**src/rtl/mem_arb_if.sv**
```systemverilog
// Request/grant, read-return and memory-port bundle for mem_arb.
// slave = arbiter side, master = requesters plus memory side.
interface mem_arb_if #(
  parameter int AW = 8,
  parameter int DW = 32
);
  logic          if_req;
  logic [AW-1:0] if_addr;
  logic          if_gnt;
  logic          if_rvalid;
  logic [DW-1:0] if_rdata;

  logic          dm_req;
  logic          dm_we;
  logic [AW-1:0] dm_addr;
  logic [DW-1:0] dm_wdata;
  logic          dm_gnt;
  logic          dm_rvalid;
  logic [DW-1:0] dm_rdata;

  logic [AW-1:0] mem_addr;
  logic [DW-1:0] mem_wdata;
  logic          mem_wren;
  logic [DW-1:0] mem_q;

  modport slave (
    input  if_req, if_addr,
    output if_gnt, if_rvalid, if_rdata,
    input  dm_req, dm_we, dm_addr, dm_wdata,
    output dm_gnt, dm_rvalid, dm_rdata,
    output mem_addr, mem_wdata, mem_wren,
    input  mem_q
  );

  modport master (
    output if_req, if_addr,
    input  if_gnt, if_rvalid, if_rdata,
    output dm_req, dm_we, dm_addr, dm_wdata,
    input  dm_gnt, dm_rvalid, dm_rdata,
    input  mem_addr, mem_wdata, mem_wren,
    output mem_q
  );
endinterface

```
**src/rtl/mem_arb.sv**
```systemverilog
// Fetch/data arbiter in front of one single-port synchronous memory.
// Default: data priority with fetch starvation guard; MEM_ARB_RR_EN selects round-robin.
module mem_arb #(
  parameter int AW         = 8,
  parameter int DW         = 32,
  parameter int STARVE_MAX = 4
) (
  input  logic        clk,
  input  logic        rst,
  mem_arb_if.slave    bus,
  output logic [15:0] conflict_cnt
);

  logic          contention;
  logic          if_gnt_c;
  logic          dm_gnt_c;

  logic [AW-1:0] addr_q,    addr_d;
  logic [DW-1:0] wdata_q,   wdata_d;
  logic          if_rv_q,   if_rv_d;
  logic          dm_rv_q,   dm_rv_d;
  logic [DW-1:0] if_hold_q, if_hold_d;
  logic [DW-1:0] dm_hold_q, dm_hold_d;
  logic [15:0]   conf_q,    conf_d;

`ifdef MEM_ARB_RR_EN
  typedef enum logic {NEXT_IF = 1'b0, NEXT_DM = 1'b1} rr_e;
  rr_e rr_q, rr_d;
`else
  localparam int SW = (STARVE_MAX < 1) ? 1 : $clog2(STARVE_MAX + 1);
  logic [SW-1:0] starve_q, starve_d;
`endif

  assign contention = bus.if_req & bus.dm_req;

  always_comb begin
    if_gnt_c = 1'b0;
    dm_gnt_c = 1'b0;
    if (!rst) begin
      if (contention) begin
`ifdef MEM_ARB_RR_EN
        if_gnt_c = (rr_q == NEXT_IF);
`else
        if_gnt_c = (starve_q == SW'(STARVE_MAX));
`endif
        dm_gnt_c = ~if_gnt_c;
      end else begin
        if_gnt_c = bus.if_req;
        dm_gnt_c = bus.dm_req;
      end
    end
  end

  always_comb begin
    addr_d    = addr_q;
    wdata_d   = wdata_q;
    if_rv_d   = if_gnt_c;
    dm_rv_d   = dm_gnt_c & ~bus.dm_we;
    if_hold_d = if_rv_q ? bus.mem_q : if_hold_q;
    dm_hold_d = dm_rv_q ? bus.mem_q : dm_hold_q;
    conf_d    = conf_q;
    if (if_gnt_c) begin
      addr_d = bus.if_addr;
    end else if (dm_gnt_c) begin
      addr_d  = bus.dm_addr;
      wdata_d = bus.dm_wdata;
    end
    if (contention && (conf_q != '1)) begin
      conf_d = conf_q + 16'd1;
    end
  end

`ifdef MEM_ARB_RR_EN
  always_comb begin
    rr_d = rr_q;
    if (contention && !rst) begin
      rr_d = if_gnt_c ? NEXT_DM : NEXT_IF;
    end
  end
`else
  // Cannot pass STARVE_MAX: at that value any pending fetch wins.
  always_comb begin
    starve_d = '0;
    if (bus.if_req && !if_gnt_c) begin
      starve_d = starve_q + SW'(1);
    end
  end
`endif

  always_ff @(posedge clk) begin
    if (rst) begin
      addr_q    <= '0;
      wdata_q   <= '0;
      if_rv_q   <= 1'b0;
      dm_rv_q   <= 1'b0;
      if_hold_q <= '0;
      dm_hold_q <= '0;
      conf_q    <= '0;
    end else begin
      addr_q    <= addr_d;
      wdata_q   <= wdata_d;
      if_rv_q   <= if_rv_d;
      dm_rv_q   <= dm_rv_d;
      if_hold_q <= if_hold_d;
      dm_hold_q <= dm_hold_d;
      conf_q    <= conf_d;
    end
  end

`ifdef MEM_ARB_RR_EN
  always_ff @(posedge clk) begin
    if (rst) begin
      rr_q <= NEXT_IF;
    end else begin
      rr_q <= rr_d;
    end
  end
`else
  always_ff @(posedge clk) begin
    if (rst) begin
      starve_q <= '0;
    end else begin
      starve_q <= starve_d;
    end
  end
`endif

  // Grant-cycle address is combinational; otherwise the last granted address is held.
  assign bus.mem_addr  = if_gnt_c ? bus.if_addr : (dm_gnt_c ? bus.dm_addr : addr_q);
  assign bus.mem_wdata = dm_gnt_c ? bus.dm_wdata : wdata_q;
  assign bus.mem_wren  = dm_gnt_c & bus.dm_we;

  assign bus.if_gnt    = if_gnt_c;
  assign bus.dm_gnt    = dm_gnt_c;
  assign bus.if_rvalid = if_rv_q;
  assign bus.dm_rvalid = dm_rv_q;
  assign bus.if_rdata  = if_rv_q ? bus.mem_q : if_hold_q;
  assign bus.dm_rdata  = dm_rv_q ? bus.mem_q : dm_hold_q;
  assign conflict_cnt  = conf_q;

endmodule

```
**src/flat_wrapper.sv**
```systemverilog
// flat-port wrapper written by rule: the top's interface ports become plain ports
module mem_arb_flat 
#(
  parameter int AW         = 8,
  parameter int DW         = 32,
  parameter int STARVE_MAX = 4
)
  (clk, rst, conflict_cnt, bus_if_req, bus_if_addr, bus_if_gnt, bus_if_rvalid, bus_if_rdata, bus_dm_req, bus_dm_we, bus_dm_addr, bus_dm_wdata, bus_dm_gnt, bus_dm_rvalid, bus_dm_rdata, bus_mem_addr, bus_mem_wdata, bus_mem_wren, bus_mem_q);
  mem_arb_if #(.AW(AW), .DW(DW)) bus_i ();
  input  logic clk;
  input  logic rst;
  output logic [15:0] conflict_cnt;
  input wire logic [$bits(bus_i.if_req)-1:0] bus_if_req;
  input wire logic [$bits(bus_i.if_addr)-1:0] bus_if_addr;
  output wire logic [$bits(bus_i.if_gnt)-1:0] bus_if_gnt;
  output wire logic [$bits(bus_i.if_rvalid)-1:0] bus_if_rvalid;
  output wire logic [$bits(bus_i.if_rdata)-1:0] bus_if_rdata;
  input wire logic [$bits(bus_i.dm_req)-1:0] bus_dm_req;
  input wire logic [$bits(bus_i.dm_we)-1:0] bus_dm_we;
  input wire logic [$bits(bus_i.dm_addr)-1:0] bus_dm_addr;
  input wire logic [$bits(bus_i.dm_wdata)-1:0] bus_dm_wdata;
  output wire logic [$bits(bus_i.dm_gnt)-1:0] bus_dm_gnt;
  output wire logic [$bits(bus_i.dm_rvalid)-1:0] bus_dm_rvalid;
  output wire logic [$bits(bus_i.dm_rdata)-1:0] bus_dm_rdata;
  output wire logic [$bits(bus_i.mem_addr)-1:0] bus_mem_addr;
  output wire logic [$bits(bus_i.mem_wdata)-1:0] bus_mem_wdata;
  output wire logic [$bits(bus_i.mem_wren)-1:0] bus_mem_wren;
  input wire logic [$bits(bus_i.mem_q)-1:0] bus_mem_q;
  assign bus_i.if_req = bus_if_req;
  assign bus_i.if_addr = bus_if_addr;
  assign bus_if_gnt = bus_i.if_gnt;
  assign bus_if_rvalid = bus_i.if_rvalid;
  assign bus_if_rdata = bus_i.if_rdata;
  assign bus_i.dm_req = bus_dm_req;
  assign bus_i.dm_we = bus_dm_we;
  assign bus_i.dm_addr = bus_dm_addr;
  assign bus_i.dm_wdata = bus_dm_wdata;
  assign bus_dm_gnt = bus_i.dm_gnt;
  assign bus_dm_rvalid = bus_i.dm_rvalid;
  assign bus_dm_rdata = bus_i.dm_rdata;
  assign bus_mem_addr = bus_i.mem_addr;
  assign bus_mem_wdata = bus_i.mem_wdata;
  assign bus_mem_wren = bus_i.mem_wren;
  assign bus_i.mem_q = bus_mem_q;
  mem_arb #(.AW(AW), .DW(DW), .STARVE_MAX(STARVE_MAX)) u_core (.clk(clk), .rst(rst), .bus(bus_i), .conflict_cnt(conflict_cnt));
endmodule
```
**config.mk**
```make
export PLATFORM = asap7
export DESIGN_NAME = mem_arb_flat
export DESIGN_NICKNAME = d
export VERILOG_FILES = /design/src/rtl/mem_arb_if.sv /design/src/rtl/mem_arb.sv /design/src/flat_wrapper.sv
export SDC_FILE = /design/constraint.sdc
export NUM_CORES = 1
export LEC_CHECK = 0
export BUFFER_PORTS_ARGS = -buffer_cell BUFx4_ASAP7_75t_R
export CORE_ASPECT_RATIO = 0.9
export CORE_MARGIN = 2
export CORE_UTILIZATION = 40
export CORNER = TC
export CTS_CLUSTER_SIZE = 14
export DETAILED_ROUTE_END_ITERATION = 10
export PLACE_DENSITY = 0.66
export SYNTH_ARGS = -nofsm -noshare
export SYNTH_HDL_FRONTEND = slang
export SYNTH_SLANG_ARGS = --single-unit
export TNS_END_PERCENT = 50
```
**constraint.sdc**
```tcl
# times in ps, capacitances in fF
create_clock -name clk -period 380 [get_ports clk]
set_clock_uncertainty 5 [all_clocks]
set_input_delay 76 -clock clk [delete_from_list [all_inputs] [get_ports clk]]
set_output_delay 76 -clock clk [all_outputs]
set_load 10 [all_outputs]
```
== After elaboration in Yosys (flattened, before gate mapping) ==
Cells that the tools add are included.
Word-level totals
  bits in registers: 125
  bits of input ports: 85
  word-level logic and storage cells: 31
Operators by class
  add/subtract/negate cells: 2
  equality and inequality tests: 2
  multiplexer cells: 9
  bitwise logic cells: 6
  reduce and logical (&&, ||, !) cells: 4
Operator list (count)
  $mux W32: 3
  $add A16 B1 Y16 const B: 1
  $mux W8: 2
  $ne A16 B16 Y1 const B: 1
  $mux W1: 4
  $add A3 B1 Y3 const B: 1
  $and A1 B1 Y1: 3
  $eq A3 B3 Y1 const B: 1
  $not A1 Y1: 3
  $logic_and A1 B1 Y1: 2
  $reduce_or A2 Y1: 1
  $logic_not A1 Y1: 1

== Longest topological paths before layout ==
Gate-level depths: netlist of the first run.
  depth in word-level cells: 7
  depth in mapped cells: 8

== Least setup slack after synthesis of the first run ==
Ideal clock, no wire load.
  path kind: input port to output port
  from: input rst
  to: output bus_mem_wren
  arrival time: 336.1 ps
  data required time: 299.0 ps
  path slack: -37.1 ps
  stages on the path: 8
  buffers on the path: 3
  cell sequence: BUFx3 -> INVx2 -> NAND2x1 -> OR2x2 -> BUFx2 -> BUFx3 -> INVx1 -> AND2x2
On the way
  word-level cells in the longest chain between the ends: 2
RTL lines
  start: declaration: RTL line flat_wrapper.sv:11  | input logic rst;
  $mux W1: RTL line mem_arb.sv:39  | if (!rst) begin
  net bus_dm_gnt: RTL line flat_wrapper.sv:22  | output wire logic [$bits(bus_i.dm_gnt)-1:0] bus_dm_gnt;
  $and A1 B1 Y1: RTL line mem_arb.sv:131  | assign bus.mem_wren = dm_gnt_c & bus.dm_we;
  end: declaration: RTL line flat_wrapper.sv:27  | output wire logic [$bits(bus_i.mem_wren)-1:0] bus_mem_wren;
The timed path passes the listed nets, and every way through them passes these cells.

== Final worst setup path of the first run ==
  from: register u_core.starve_q[2]
  to: output bus_mem_wdata[26]
On the way
  word-level cells in the longest chain between the ends: 5
RTL lines
  start: declaration: RTL line mem_arb.sv:31  | logic [SW-1:0] starve_q, starve_d;
  start signal: assignment: RTL line mem_arb.sv:123  | starve_q <= starve_d;
  $eq A3 B3 Y1: RTL line mem_arb.sv:44  | if_gnt_c = (starve_q == SW'(STARVE_MAX));
  $not A1 Y1: RTL line mem_arb.sv:46  | dm_gnt_c = ~if_gnt_c;
  $mux W1: RTL line mem_arb.sv:40  | if (contention) begin
  $mux W1: RTL line mem_arb.sv:39
  $mux W32: RTL line mem_arb.sv:130  | assign bus.mem_wdata = dm_gnt_c ? bus.dm_wdata : wdata_q;
  end: declaration: RTL line flat_wrapper.sv:26  | output wire logic [$bits(bus_i.mem_wdata)-1:0] bus_mem_wdata;
Every way passes these cells.

==> reports/qor.txt, run 1 <==
Run status - finished, violations left
Failing checks - setup timing
Hpwl dp - 1520 µm
Tot Pwr - 1210 µW
Commonest non-fill, non-tap cell in the layout - BUFx4
Crit. End Element - output port
DR WL M3 - 893 µm
XOR/XNOR Fraction of Synth Area - 0.00814
Wire per inst - 2.26 µm
Post-synthesis adder-cell area fraction - 0
Later-pin clock latency in the skew report - 83 ps
Worst Path Class, Setup - register to output port
Grt ovf - 0
Synth Register Bits - 125
Mapped cell area - 80.6 µm²
Final Non-Filler Cells - 918
Syn nets - 675
Startpoint types - register
Buf/Inv on CP - 3
Hold WC Path Type - input port to register
Die width - 19.0 µm
Sw Ratio - 0.277
Area share of the largest cell type after synthesis - 0.452
Least-Margin Pin Slew - 271 ps
Complex-gate fraction of the synthesized area - 0.254
Initial drt markers - 85
Hold depth - 2
DRT Pass-1 Iters - 3
Yosys cell types - 29
Worst r2r dst - u_core.conflict_cnt[14]
Max Cap Violations - 0
Filler cells - 942
Via/cell ratio - 6.58
Layout area overhead - 44.5%
Cell total after placement - 869
Clk network pwr share - 0.419
I/O pin cnt - 210
Top cells by area, synth - DFFHQNx1 45%, OAI21x1 11%, NAND2x1 11%
Critical path's top delay family - simple AND/OR/NAND/NOR gates
Post-synthesis simple-gate area fraction - 0.232
RSZ-0062 raised after global routing - yes
Fin util - 0.591
Largest area contributor in the netlist - DFFHQNx1
DR DRC count - 0
Setup TNS - -654 ps
Post-CTS Hold Buffers - 0
Mean post-synth cell area - 0.137 µm²
Hold Violations, Final - 0
Ant. Diodes - 0
Final worst path period need - 402 ps
Post-Place Cell Area - 103 µm²
Vias in the first global route - 5981
Yosys warning count - 1
First-pass GRT wire length - 3170 µm
Core box area - 197 µm²
Worst r2r src - u_core.conflict_cnt[1]
Reg clk slew, reported paths - 14 ps
Fin area - 117 µm²
Total GRT Usage - 0.0748
Final Setup Violations - 41
Rows - 49
Nets - 892
Crit-path max FO - 6
M2 wire length - 757 µm
PD cells - 10400 mW/mm²
Worst Hold Path EP - u_core.bus.dm_rvalid
Fraction of layout cells with a size suffix above 1 - 0.568
Worst slew margin - 0.154
Max VDD drop - 4.48 mV
R2R cell count - 5
DR WL M4 - 261 µm
Worst path arrival time - 321 ps
Global placer's final weighted congestion - 0.555
CTS root buf - BUFx4
Num CTS Buffers - 17
Internal - 876 µW
Most frequent cells in the layout - 158 x BUFx4, 125 x DFFHQNx1, 84 x NAND2x1, 79 x OAI21x1, 68 x AND2x2
Gate count after technology mapping - 590
PnR worst setup slack - -21.8 ps
Gate power share - 0.233
CTS tree - done
Routed vias - 6038
Routed WL - 2070 µm
I/O Buffers - 209
Clock Path Buffers - 2
Area of the die - 331 µm²
Cells along the critical path - INVx1 -> AND4x2 -> OR2x6 -> BUFx10 -> NAND2x1 -> OA21x2 -> BUFx6f
Static Leakage - 0.128 µW
Clock Sinks - 125
FMAX - 2490 MHz
Slew Viols, Final - 0
Routed Antenna Nets - 0
Initial core utilization - 0.409
Sw Pwr - 336 µW
Reg-to-reg slack, setup - 67 ps
Critical Path Max Stage Delay - 54 ps
CP max stage cell - DFFHQNx1
Largest net degree at the start of global routing - 117
Htree depth - 4
Seq pwr share - 0.347
Largest family of logic cells by synthesized area - compound AO/OA/AOI/OAI gates
CP required - 299 ps
Min-delay src - bus_dm_we
Period utilization - 1.06
Sequential fraction of the synthesis area - 0.452
Die Height - 17.5 µm
[layout make-up]
cell class / instances / area [µm²] / share of cell area
clock buffers: 29 / 6.23 / 0.0534
clock inverters: 3 / 0.248 / 0.00213
inverters: 28 / 1.40 / 0.0120
multi-input cells: 397 / 41.1 / 0.353
flip-flops and latches: 125 / 36.5 / 0.313
well taps: 98 / 2.86 / 0.0245
repair buffers: 238 / 28.2 / 0.242
[worst max path at each step]
stage,from,to,slack [ps],cells after the start
final,u_core.starve_q[2],bus_mem_wdata[26],-22,7
after global routing,u_core.starve_q[2],bus_mem_wdata[25],-35,7
after CTS,u_core.starve_q[2],bus_mem_wdata[26],-21,7
after detailed placement,bus_if_req,bus_mem_wdata[18],12,7
after global placement,bus_if_req,bus_mem_wdata[19],17,7
after floorplan,rst,bus_mem_wren,-3,8
[flip-flops by register name (all words and copies together) (netlist names)]
| signal | flops |
|---|---|
| u_core.if_hold_q | 32 |
| u_core.bus.if_rvalid | 1 |
| u_core.wdata_q | 32 |
| u_core.bus.dm_rvalid | 1 |
| u_core.starve_q | 3 |
| u_core.addr_q | 8 |
| u_core.dm_hold_q | 32 |
| u_core.conflict_cnt | 16 |
[synthesized netlist by cell type]
| library cell | n |
|---|---|
| BUFx3 | 7 |
| NOR2x1 | 5 |
| BUFx2 | 33 |
| AND2x4 | 1 |
| BUFx4 | 1 |
| INVx1 | 27 |
| AND4x1 | 1 |
| AOI211x1 | 1 |
| AO21x1 | 10 |
| OR2x2 | 4 |
| OA21x2 | 45 |
| OR4x1 | 4 |
| XOR2x2 | 1 |
| OR4x2 | 1 |
| DFFHQNx1 | 125 |
| NAND2x1 | 101 |
| OR3x1 | 13 |
| OR3x2 | 1 |
| AND2x2 | 69 |
| AND3x1 | 3 |
| XNOR2x1 | 1 |
| OR5x1 | 3 |
| OA211x2 | 47 |
| OAI21x1 | 79 |
| AOI21x1 | 1 |
| NOR3x1 | 2 |
| XNOR2x2 | 2 |
| INVx2 | 1 |
| AND3x2 | 1 |
[metrics by stage]
stage / hold WS [ps] / worst slack, ps
2_1_floorplan: 49.0 / -3.24
4_1_cts: 3.68 / -20.9
6_report: 7.14 / -21.8
3_3_place_gp: 51.0 / 16.6
3_5_place_dp: 52.0 / 12.1
5_1_grt: 2.63 / -35.2
[power by group through the flow]
stage          sequential, µW  combinational, µW  clock (µW)
2_1_floorplan             431                176           0
3_3_place_gp              432                255           0
3_5_place_dp              432                256           0
4_1_cts                   421                282         514
5_1_grt                   421                292         525
6_report                  421                283         509
[logic make-up (layout without fill, tap and decap cells)]
logic type / Yosys count / count (layout)
xor+xnor: 4 / 4
compound gates: 183 / 183
buf+inv: 69 / 298
simple gates: 209 / 210
flops: 125 / 125
[routing by layer]
metal | vias to the layer above | share of wire | GRT usage
M7 | - | 0 | 0
M6 | 0 | 0 | 0
M5 | 0 | 0.077 | 0.0350
M4 | 132 | 0.13 | 0.0541
M3 | 369 | 0.43 | 0.135
M2 | 3119 | 0.37 | 0.146
M1 | 2418 | - | -
[what timing repair did]
action,4_1_cts,5_1_grt
pin swaps,10,2
setup buffers,4,3
resized for setup,143,15
gates cloned,10,0
setup endpoints to repair,83,93
Note: power is estimated with default switching activity, not from simulation.
==> run 2, diff against run 1 <==
--- a/config.mk
+++ b/config.mk
@@ -12,7 +12,9 @@
 export CORNER = TC
 export CTS_CLUSTER_SIZE = 14
 export DETAILED_ROUTE_END_ITERATION = 10
+export HOLD_SLACK_MARGIN = 8.0
 export PLACE_DENSITY = 0.66
+export SLEW_MARGIN = 10
 export SYNTH_ARGS = -nofsm -noshare
 export SYNTH_HDL_FRONTEND = slang
 export SYNTH_SLANG_ARGS = --single-unit
==> constraint.sdc (replaced) <==
# times in ps, capacitances in fF
create_clock -name clk -period 460 [get_ports clk]
set_clock_uncertainty 5 [all_clocks]
set_input_delay 92 -clock clk [delete_from_list [all_inputs] [get_ports clk]]
set_output_delay 92 -clock clk [all_outputs]
set_load 10 [all_outputs]
==> reports/qor.txt, run 2 (same netlist as run 1, synthesis figures left out) <==
Sw Pwr - 267 µW (was 336 µW)
Grt ovf - 0 (unchanged)
Wire per inst - 2.16 µm (was 2.26 µm)
Initial core utilization - 0.409 (unchanged)
Min-delay src - bus_dm_we (unchanged)
Later-pin clock latency in the skew report - 83 ps (about the same)
Fraction of layout cells with a size suffix above 1 - 0.533 (was 0.568)
DRT Pass-1 Iters - 4 (was 3)
Cells along the critical path - INVx2 -> BUFx10 -> NAND2x1 -> OAI21x1 -> BUFx4 (was INVx1 -> AND4x2 -> OR2x6 -> BUFx10 -> NAND2x1 -> OA21x2 -> BUFx6f)
Least-Margin Pin Slew - 273 ps (was 271 ps)
Core box area - 197 µm² (unchanged)
Die Height - 17.5 µm (unchanged)
Setup TNS - -81.0 ps (was -654 ps)
Crit. End Element - output port (unchanged)
Buf/Inv on CP - 3 (unchanged)
Worst path arrival time - 373 ps (was 321 ps)
Nets - 872 (was 892)
Run status - finished, violations left (unchanged)
Rows - 49 (unchanged)
Max VDD drop - 2.79 mV (was 4.48 mV)
Gate power share - 0.226 (was 0.233)
Final worst path period need - 470 ps
Critical path's top delay family - buffers and inverters (was simple AND/OR/NAND/NOR gates)
Hold WC Path Type - input port to register (unchanged)
CTS root buf - BUFx4 (unchanged)
Num CTS Buffers - 17 (unchanged)
Tot Pwr - 930 µW (was 1210 µW)
Hold Violations, Final - 0 (unchanged)
Routed vias - 5921 (was 6038)
Area of the die - 331 µm² (unchanged)
Global placer's final weighted congestion - 0.543 (was 0.555)
DR DRC count - 0 (unchanged)
PnR worst setup slack - -10.4 ps (was -21.8 ps)
CTS tree - done (unchanged)
Total GRT Usage - 0.0706 (was 0.0748)
Htree depth - 4 (unchanged)
PD cells - 8530 mW/mm² (was 10400 mW/mm²)
Layout area overhead - 35.2% (was 44.5%)
Failing checks - setup timing (unchanged)
Fin area - 109 µm² (was 117 µm²)
Initial drt markers - 127 (was 85)
Final Setup Violations - 10 (was 41)
RSZ-0062 raised after global routing - no (was yes)
Clock Path Buffers - 2 (unchanged)
I/O pin cnt - 210 (unchanged)
Sw Ratio - 0.287 (was 0.277)
Largest regs - u_core.dm_hold_q (32), u_core.if_hold_q (32), u_core.wdata_q (32) (unchanged)
Routed Antenna Nets - 0 (unchanged)
Largest net degree at the start of global routing - 117 (unchanged)
Slew Viols, Final - 0 (unchanged)
Worst slack, placed - 44.4 ps (was 12.1 ps)
Reg clk slew, reported paths - 14 ps (about the same)
Clock Sinks - 125 (unchanged)
Critical Path Max Stage Delay - 63 ps (was 54 ps)
Seq pwr share - 0.373 (was 0.347)
Commonest non-fill, non-tap cell in the layout - BUFx4 (unchanged)
FMAX - 2130 MHz
Period utilization - 1.02
Die width - 19.0 µm (unchanged)
Crit path from - u_core.bus.dm_rvalid (was u_core.starve_q[2])
I/O Buffers - 209 (unchanged)
First-pass GRT wire length - 3010 µm (was 3170 µm)
Routed WL - 1940 µm (was 2070 µm)
CP required - 363 ps (was 299 ps)
CP max stage cell - DFFHQNx1 (unchanged)
Post-Place Cell Area - 103 µm² (about the same)
Startpoint types - register (unchanged)
Hpwl dp - 1510 µm (was 1520 µm)
Clk network pwr share - 0.400 (was 0.419)
Reg-to-reg slack, setup - 144 ps (was 67 ps)
Via/cell ratio - 6.59 (was 6.58)
Vias in the first global route - 5791 (was 5981)
Worst Path Class, Setup - register to output port (unchanged)
Worst slew margin - 0.148 (was 0.154)
Ant. Diodes - 0 (unchanged)
Static Leakage - 0.114 µW (was 0.128 µW)
Fin util - 0.553 (was 0.591)
Most frequent cells in the layout - 210 x BUFx4, 125 x DFFHQNx1, 101 x NAND2x1, 79 x OAI21x1, 69 x AND2x2 (was 158 x BUFx4, 125 x DFFHQNx1, 84 x NAND2x1, 79 x OAI21x1, 68 x AND2x2)
Max Cap Violations - 0 (unchanged)
Worst r2r src - u_core.conflict_cnt[0] (was u_core.conflict_cnt[1])
Internal - 663 µW (was 876 µW)
Crit-path max FO - 51 (was 6)
==> run 2: layout make-up <==
class	count	area (µm²)
clock buffer	26	5.23
clock inverter	6	0.467
fill	1016	88.2
inverter	28	1.28
multi-input combinational	396	39.9
sequential	125	36.5
tap	98	2.86
timing repair buffer	219	22.8
==> run 2: routing by layer <==
layer	track usage	part of all wire	up-vias	routed length [µm]
M4	0.0574	0.14	125	274
M2	0.136	0.36	3069	701
M3	0.128	0.44	351	844
M1	-	-	2376	-
M5	0.0275	0.061	0	119
M6	0	0	0	0
M7	0	0	-	0
==> run 2: what timing repair did <==
item                                    4_1_cts  5_1_grt
endpoints found under the setup margin       30       31
hold buffers                                  0        0
setup buffers                                 0        1
resized for setup                             2        3
==> run 2: worst paths after layout <==
kind         cells after the start                       to
min                              2     u_core.bus.dm_rvalid
max                              5         bus_dm_rdata[31]
max reg2reg                      5  u_core.conflict_cnt[15]
min reg2reg                      1  u_core.conflict_cnt[15]
==> run 2: through the flow <==
| step | hold slack [ps] | std cells |
|---|---|---|
| floorplan | 49.0 | 590 |
| global placement | 54.1 | 865 |
| detailed placement | 53.5 | 865 |
| CTS | 23.3 | 897 |
| global route | 20.5 | 898 |
| finish | 25.7 | 898 |
==> run 2: power by group through the flow <==
stage | Clock [µW] | Combinational [µW] | Sequential (µW)
finish | 372 | 210 | 347
global route | 389 | 217 | 347
CTS | 377 | 212 | 347
detailed placement | 0 | 211 | 357
global placement | 0 | 210 | 357
floorplan | 0 | 145 | 356
==> run 3, diff against run 2 <==
--- a/config.mk
+++ b/config.mk
@@ -13,7 +13,8 @@
 export CTS_CLUSTER_SIZE = 14
 export DETAILED_ROUTE_END_ITERATION = 10
 export HOLD_SLACK_MARGIN = 8.0
-export PLACE_DENSITY = 0.66
+export PLACE_DENSITY_LB_ADDON = 0.3
+export REMOVE_ABC_BUFFERS = 1
 export SLEW_MARGIN = 10
 export SYNTH_ARGS = -nofsm -noshare
 export SYNTH_HDL_FRONTEND = slang
==> reports/qor.txt, run 3 (same netlist as run 1, synthesis figures left out) <==
Post-CTS Hold Buffers - 0 (unchanged)
Final worst path period need - 489 ps (was 470 ps)
CTS tree - done (unchanged)
Run status - finished, violations left (unchanged)
Worst slew margin - 0.506 (was 0.148)
Layout area overhead - 36.1% (was 35.2%)
Via/cell ratio - 6.59 (about the same)
Worst path arrival time - 392 ps (was 373 ps)
Rows - 49 (unchanged)
Fin area - 110 µm² (was 109 µm²)
Seq pwr share - 0.361 (was 0.373)
DRT Pass-1 Iters - 3 (was 4)
CTS root buf - BUFx4 (unchanged)
Final Setup Violations - 19 (was 10)
Gate power share - 0.220 (was 0.226)
Reg clk slew, reported paths - 15 ps (was 14 ps)
Least-Margin Pin Slew - 158 ps (was 273 ps)
Core box area - 197 µm² (unchanged)
Clock Sinks - 125 (unchanged)
Hpwl dp - 1530 µm (was 1510 µm)
Nets - 875 (was 872)
Max Cap Violations - 0 (unchanged)
Total GRT Usage - 0.0707 (was 0.0706)
Post-Place Cell Area - 103 µm² (about the same)
Sw Pwr - 269 µW (was 267 µW)
Max VDD drop - 4.00 mV (was 2.79 mV)
I/O Buffers - 209 (unchanged)
Crit-path max FO - 75 (was 51)
I/O pin cnt - 210 (unchanged)
CP required - 363 ps (about the same)
Static Leakage - 0.115 µW (was 0.114 µW)
Area of the die - 331 µm² (unchanged)
Tot Pwr - 961 µW (was 930 µW)
Num CTS Buffers - 17 (unchanged)
DR DRC count - 0 (unchanged)
Die Height - 17.5 µm (unchanged)
Filler cells - 1006 (was 1016)
Final Non-Filler Cells - 901 (was 898)
FMAX - 2050 MHz (was 2130 MHz)
Fraction of layout cells with a size suffix above 1 - 0.540 (was 0.533)
Hold Violations, Final - 0 (unchanged)
Internal - 692 µW (was 663 µW)
Routed Antenna Nets - 0 (unchanged)
Worst hold slack - 20.7 ps (was 25.7 ps)
Htree depth - 4 (unchanged)
Largest net degree at the start of global routing - 76 (was 117)
Sw Ratio - 0.280 (was 0.287)
Ant. Diodes - 0 (unchanged)
RSZ-0062 raised after global routing - yes (was no)
Routed vias - 5942 (was 5921)
Cell total after placement - 868 (was 865)
Grt ovf - 0 (unchanged)
Clock Path Buffers - 2 (unchanged)
PnR worst setup slack - -28.7 ps (was -10.4 ps)
Failing checks - setup timing (unchanged)
Worst Path Class, Setup - register to output port (unchanged)
Die width - 19.0 µm (unchanged)
Fin util - 0.557 (was 0.553)
PD cells - 8760 mW/mm² (was 8530 mW/mm²)
Largest regs - u_core.dm_hold_q (32), u_core.if_hold_q (32), u_core.wdata_q (32) (unchanged)
Most frequent cells in the layout - 210 x BUFx4, 125 x DFFHQNx1, 97 x NAND2x1, 79 x OAI21x1, 69 x AND2x2 (was 210 x BUFx4, 125 x DFFHQNx1, 101 x NAND2x1, 79 x OAI21x1, 69 x AND2x2)
Initial core utilization - 0.409 (unchanged)
Later-pin clock latency in the skew report - 87 ps (was 83 ps)
Clk network pwr share - 0.419 (was 0.400)
Period utilization - 1.06 (was 1.02)
Commonest non-fill, non-tap cell in the layout - BUFx4 (unchanged)
Initial drt markers - 146 (was 127)
Hold WC Path Type - input port to register (unchanged)
Slew Viols, Final - 0 (unchanged)
First-pass GRT wire length - 3020 µm (was 3010 µm)
Crit. End Element - output port (unchanged)
Startpoint types - register (unchanged)
Global placer's final weighted congestion - 0.547 (was 0.543)
Vias in the first global route - 5808 (was 5791)
Wire per inst - 2.17 µm (was 2.16 µm)
Routed WL - 1960 µm (was 1940 µm)
## run 3: path summary, 6_finish.rpt
| path | startpoint | endpoint | slack, ps | cells past startpoint |
|---|---|---|---|---|
| max | u_core.starve_q[1] | bus_mem_wdata[10] | -29 | 6 |
| min | bus_dm_we | u_core.bus.dm_rvalid | 21 | 2 |
| max reg2reg | u_core.conflict_cnt[1] | u_core.conflict_cnt[15] | 144 | 5 |
| min reg2reg | u_core.conflict_cnt[15] | u_core.conflict_cnt[15] | 55 | 1 |
## run 3: cell type report
class	count	area (µm²)	share of cell area
clock buffer	28	5.88	0.0535
clock inverter	4	0.321	0.00292
inverter	28	1.28	0.0117
multi-input combinational	396	40.1	0.365
sequential	125	36.5	0.332
tap	98	2.86	0.0260
timing repair buffer	222	22.9	0.209
## run 3: metal layers
metal | up-vias | part of all wire | wire (µm) | track usage
M7 | - | 0 | 0 | 0
M6 | 0 | 0 | 0 | 0
M5 | 0 | 0.063 | 124 | 0.0308
M4 | 107 | 0.15 | 293 | 0.0591
M3 | 356 | 0.40 | 791 | 0.118
M2 | 3096 | 0.38 | 748 | 0.145
M1 | 2383 | - | - | -
## run 3: worst max-delay path: stages (launching register included)
cell,delay [ps]
DFFHQNx1,68
AND4x1,31
OR2x2,29
BUFx16f,26
NAND2x1,38
OA21x2,28
BUFx4,35
## run 3: stage by stage
step                      setup TNS [ps]  setup slack [ps]
after floorplan                   -24855              -308
after global placement                 0              52.8
after detailed placement               0              47.1
after CTS                              0              7.10
after global routing                -238             -18.8
final                               -362             -28.7
## run 3: what timing repair did
action                     4_1_cts  5_1_grt
gates cloned                     0        0
setup endpoints to repair       13       34
gates resized for setup          1        6
setup buffers                    0        1
## run 3: power by group through the flow
stage,combinational [µW],clock (µW),sequential [µW]
2_1_floorplan,143,0,356
3_3_place_gp,210,0,357
3_5_place_dp,211,0,357
4_1_cts,212,408,347
5_1_grt,218,419,347
6_report,211,403,347
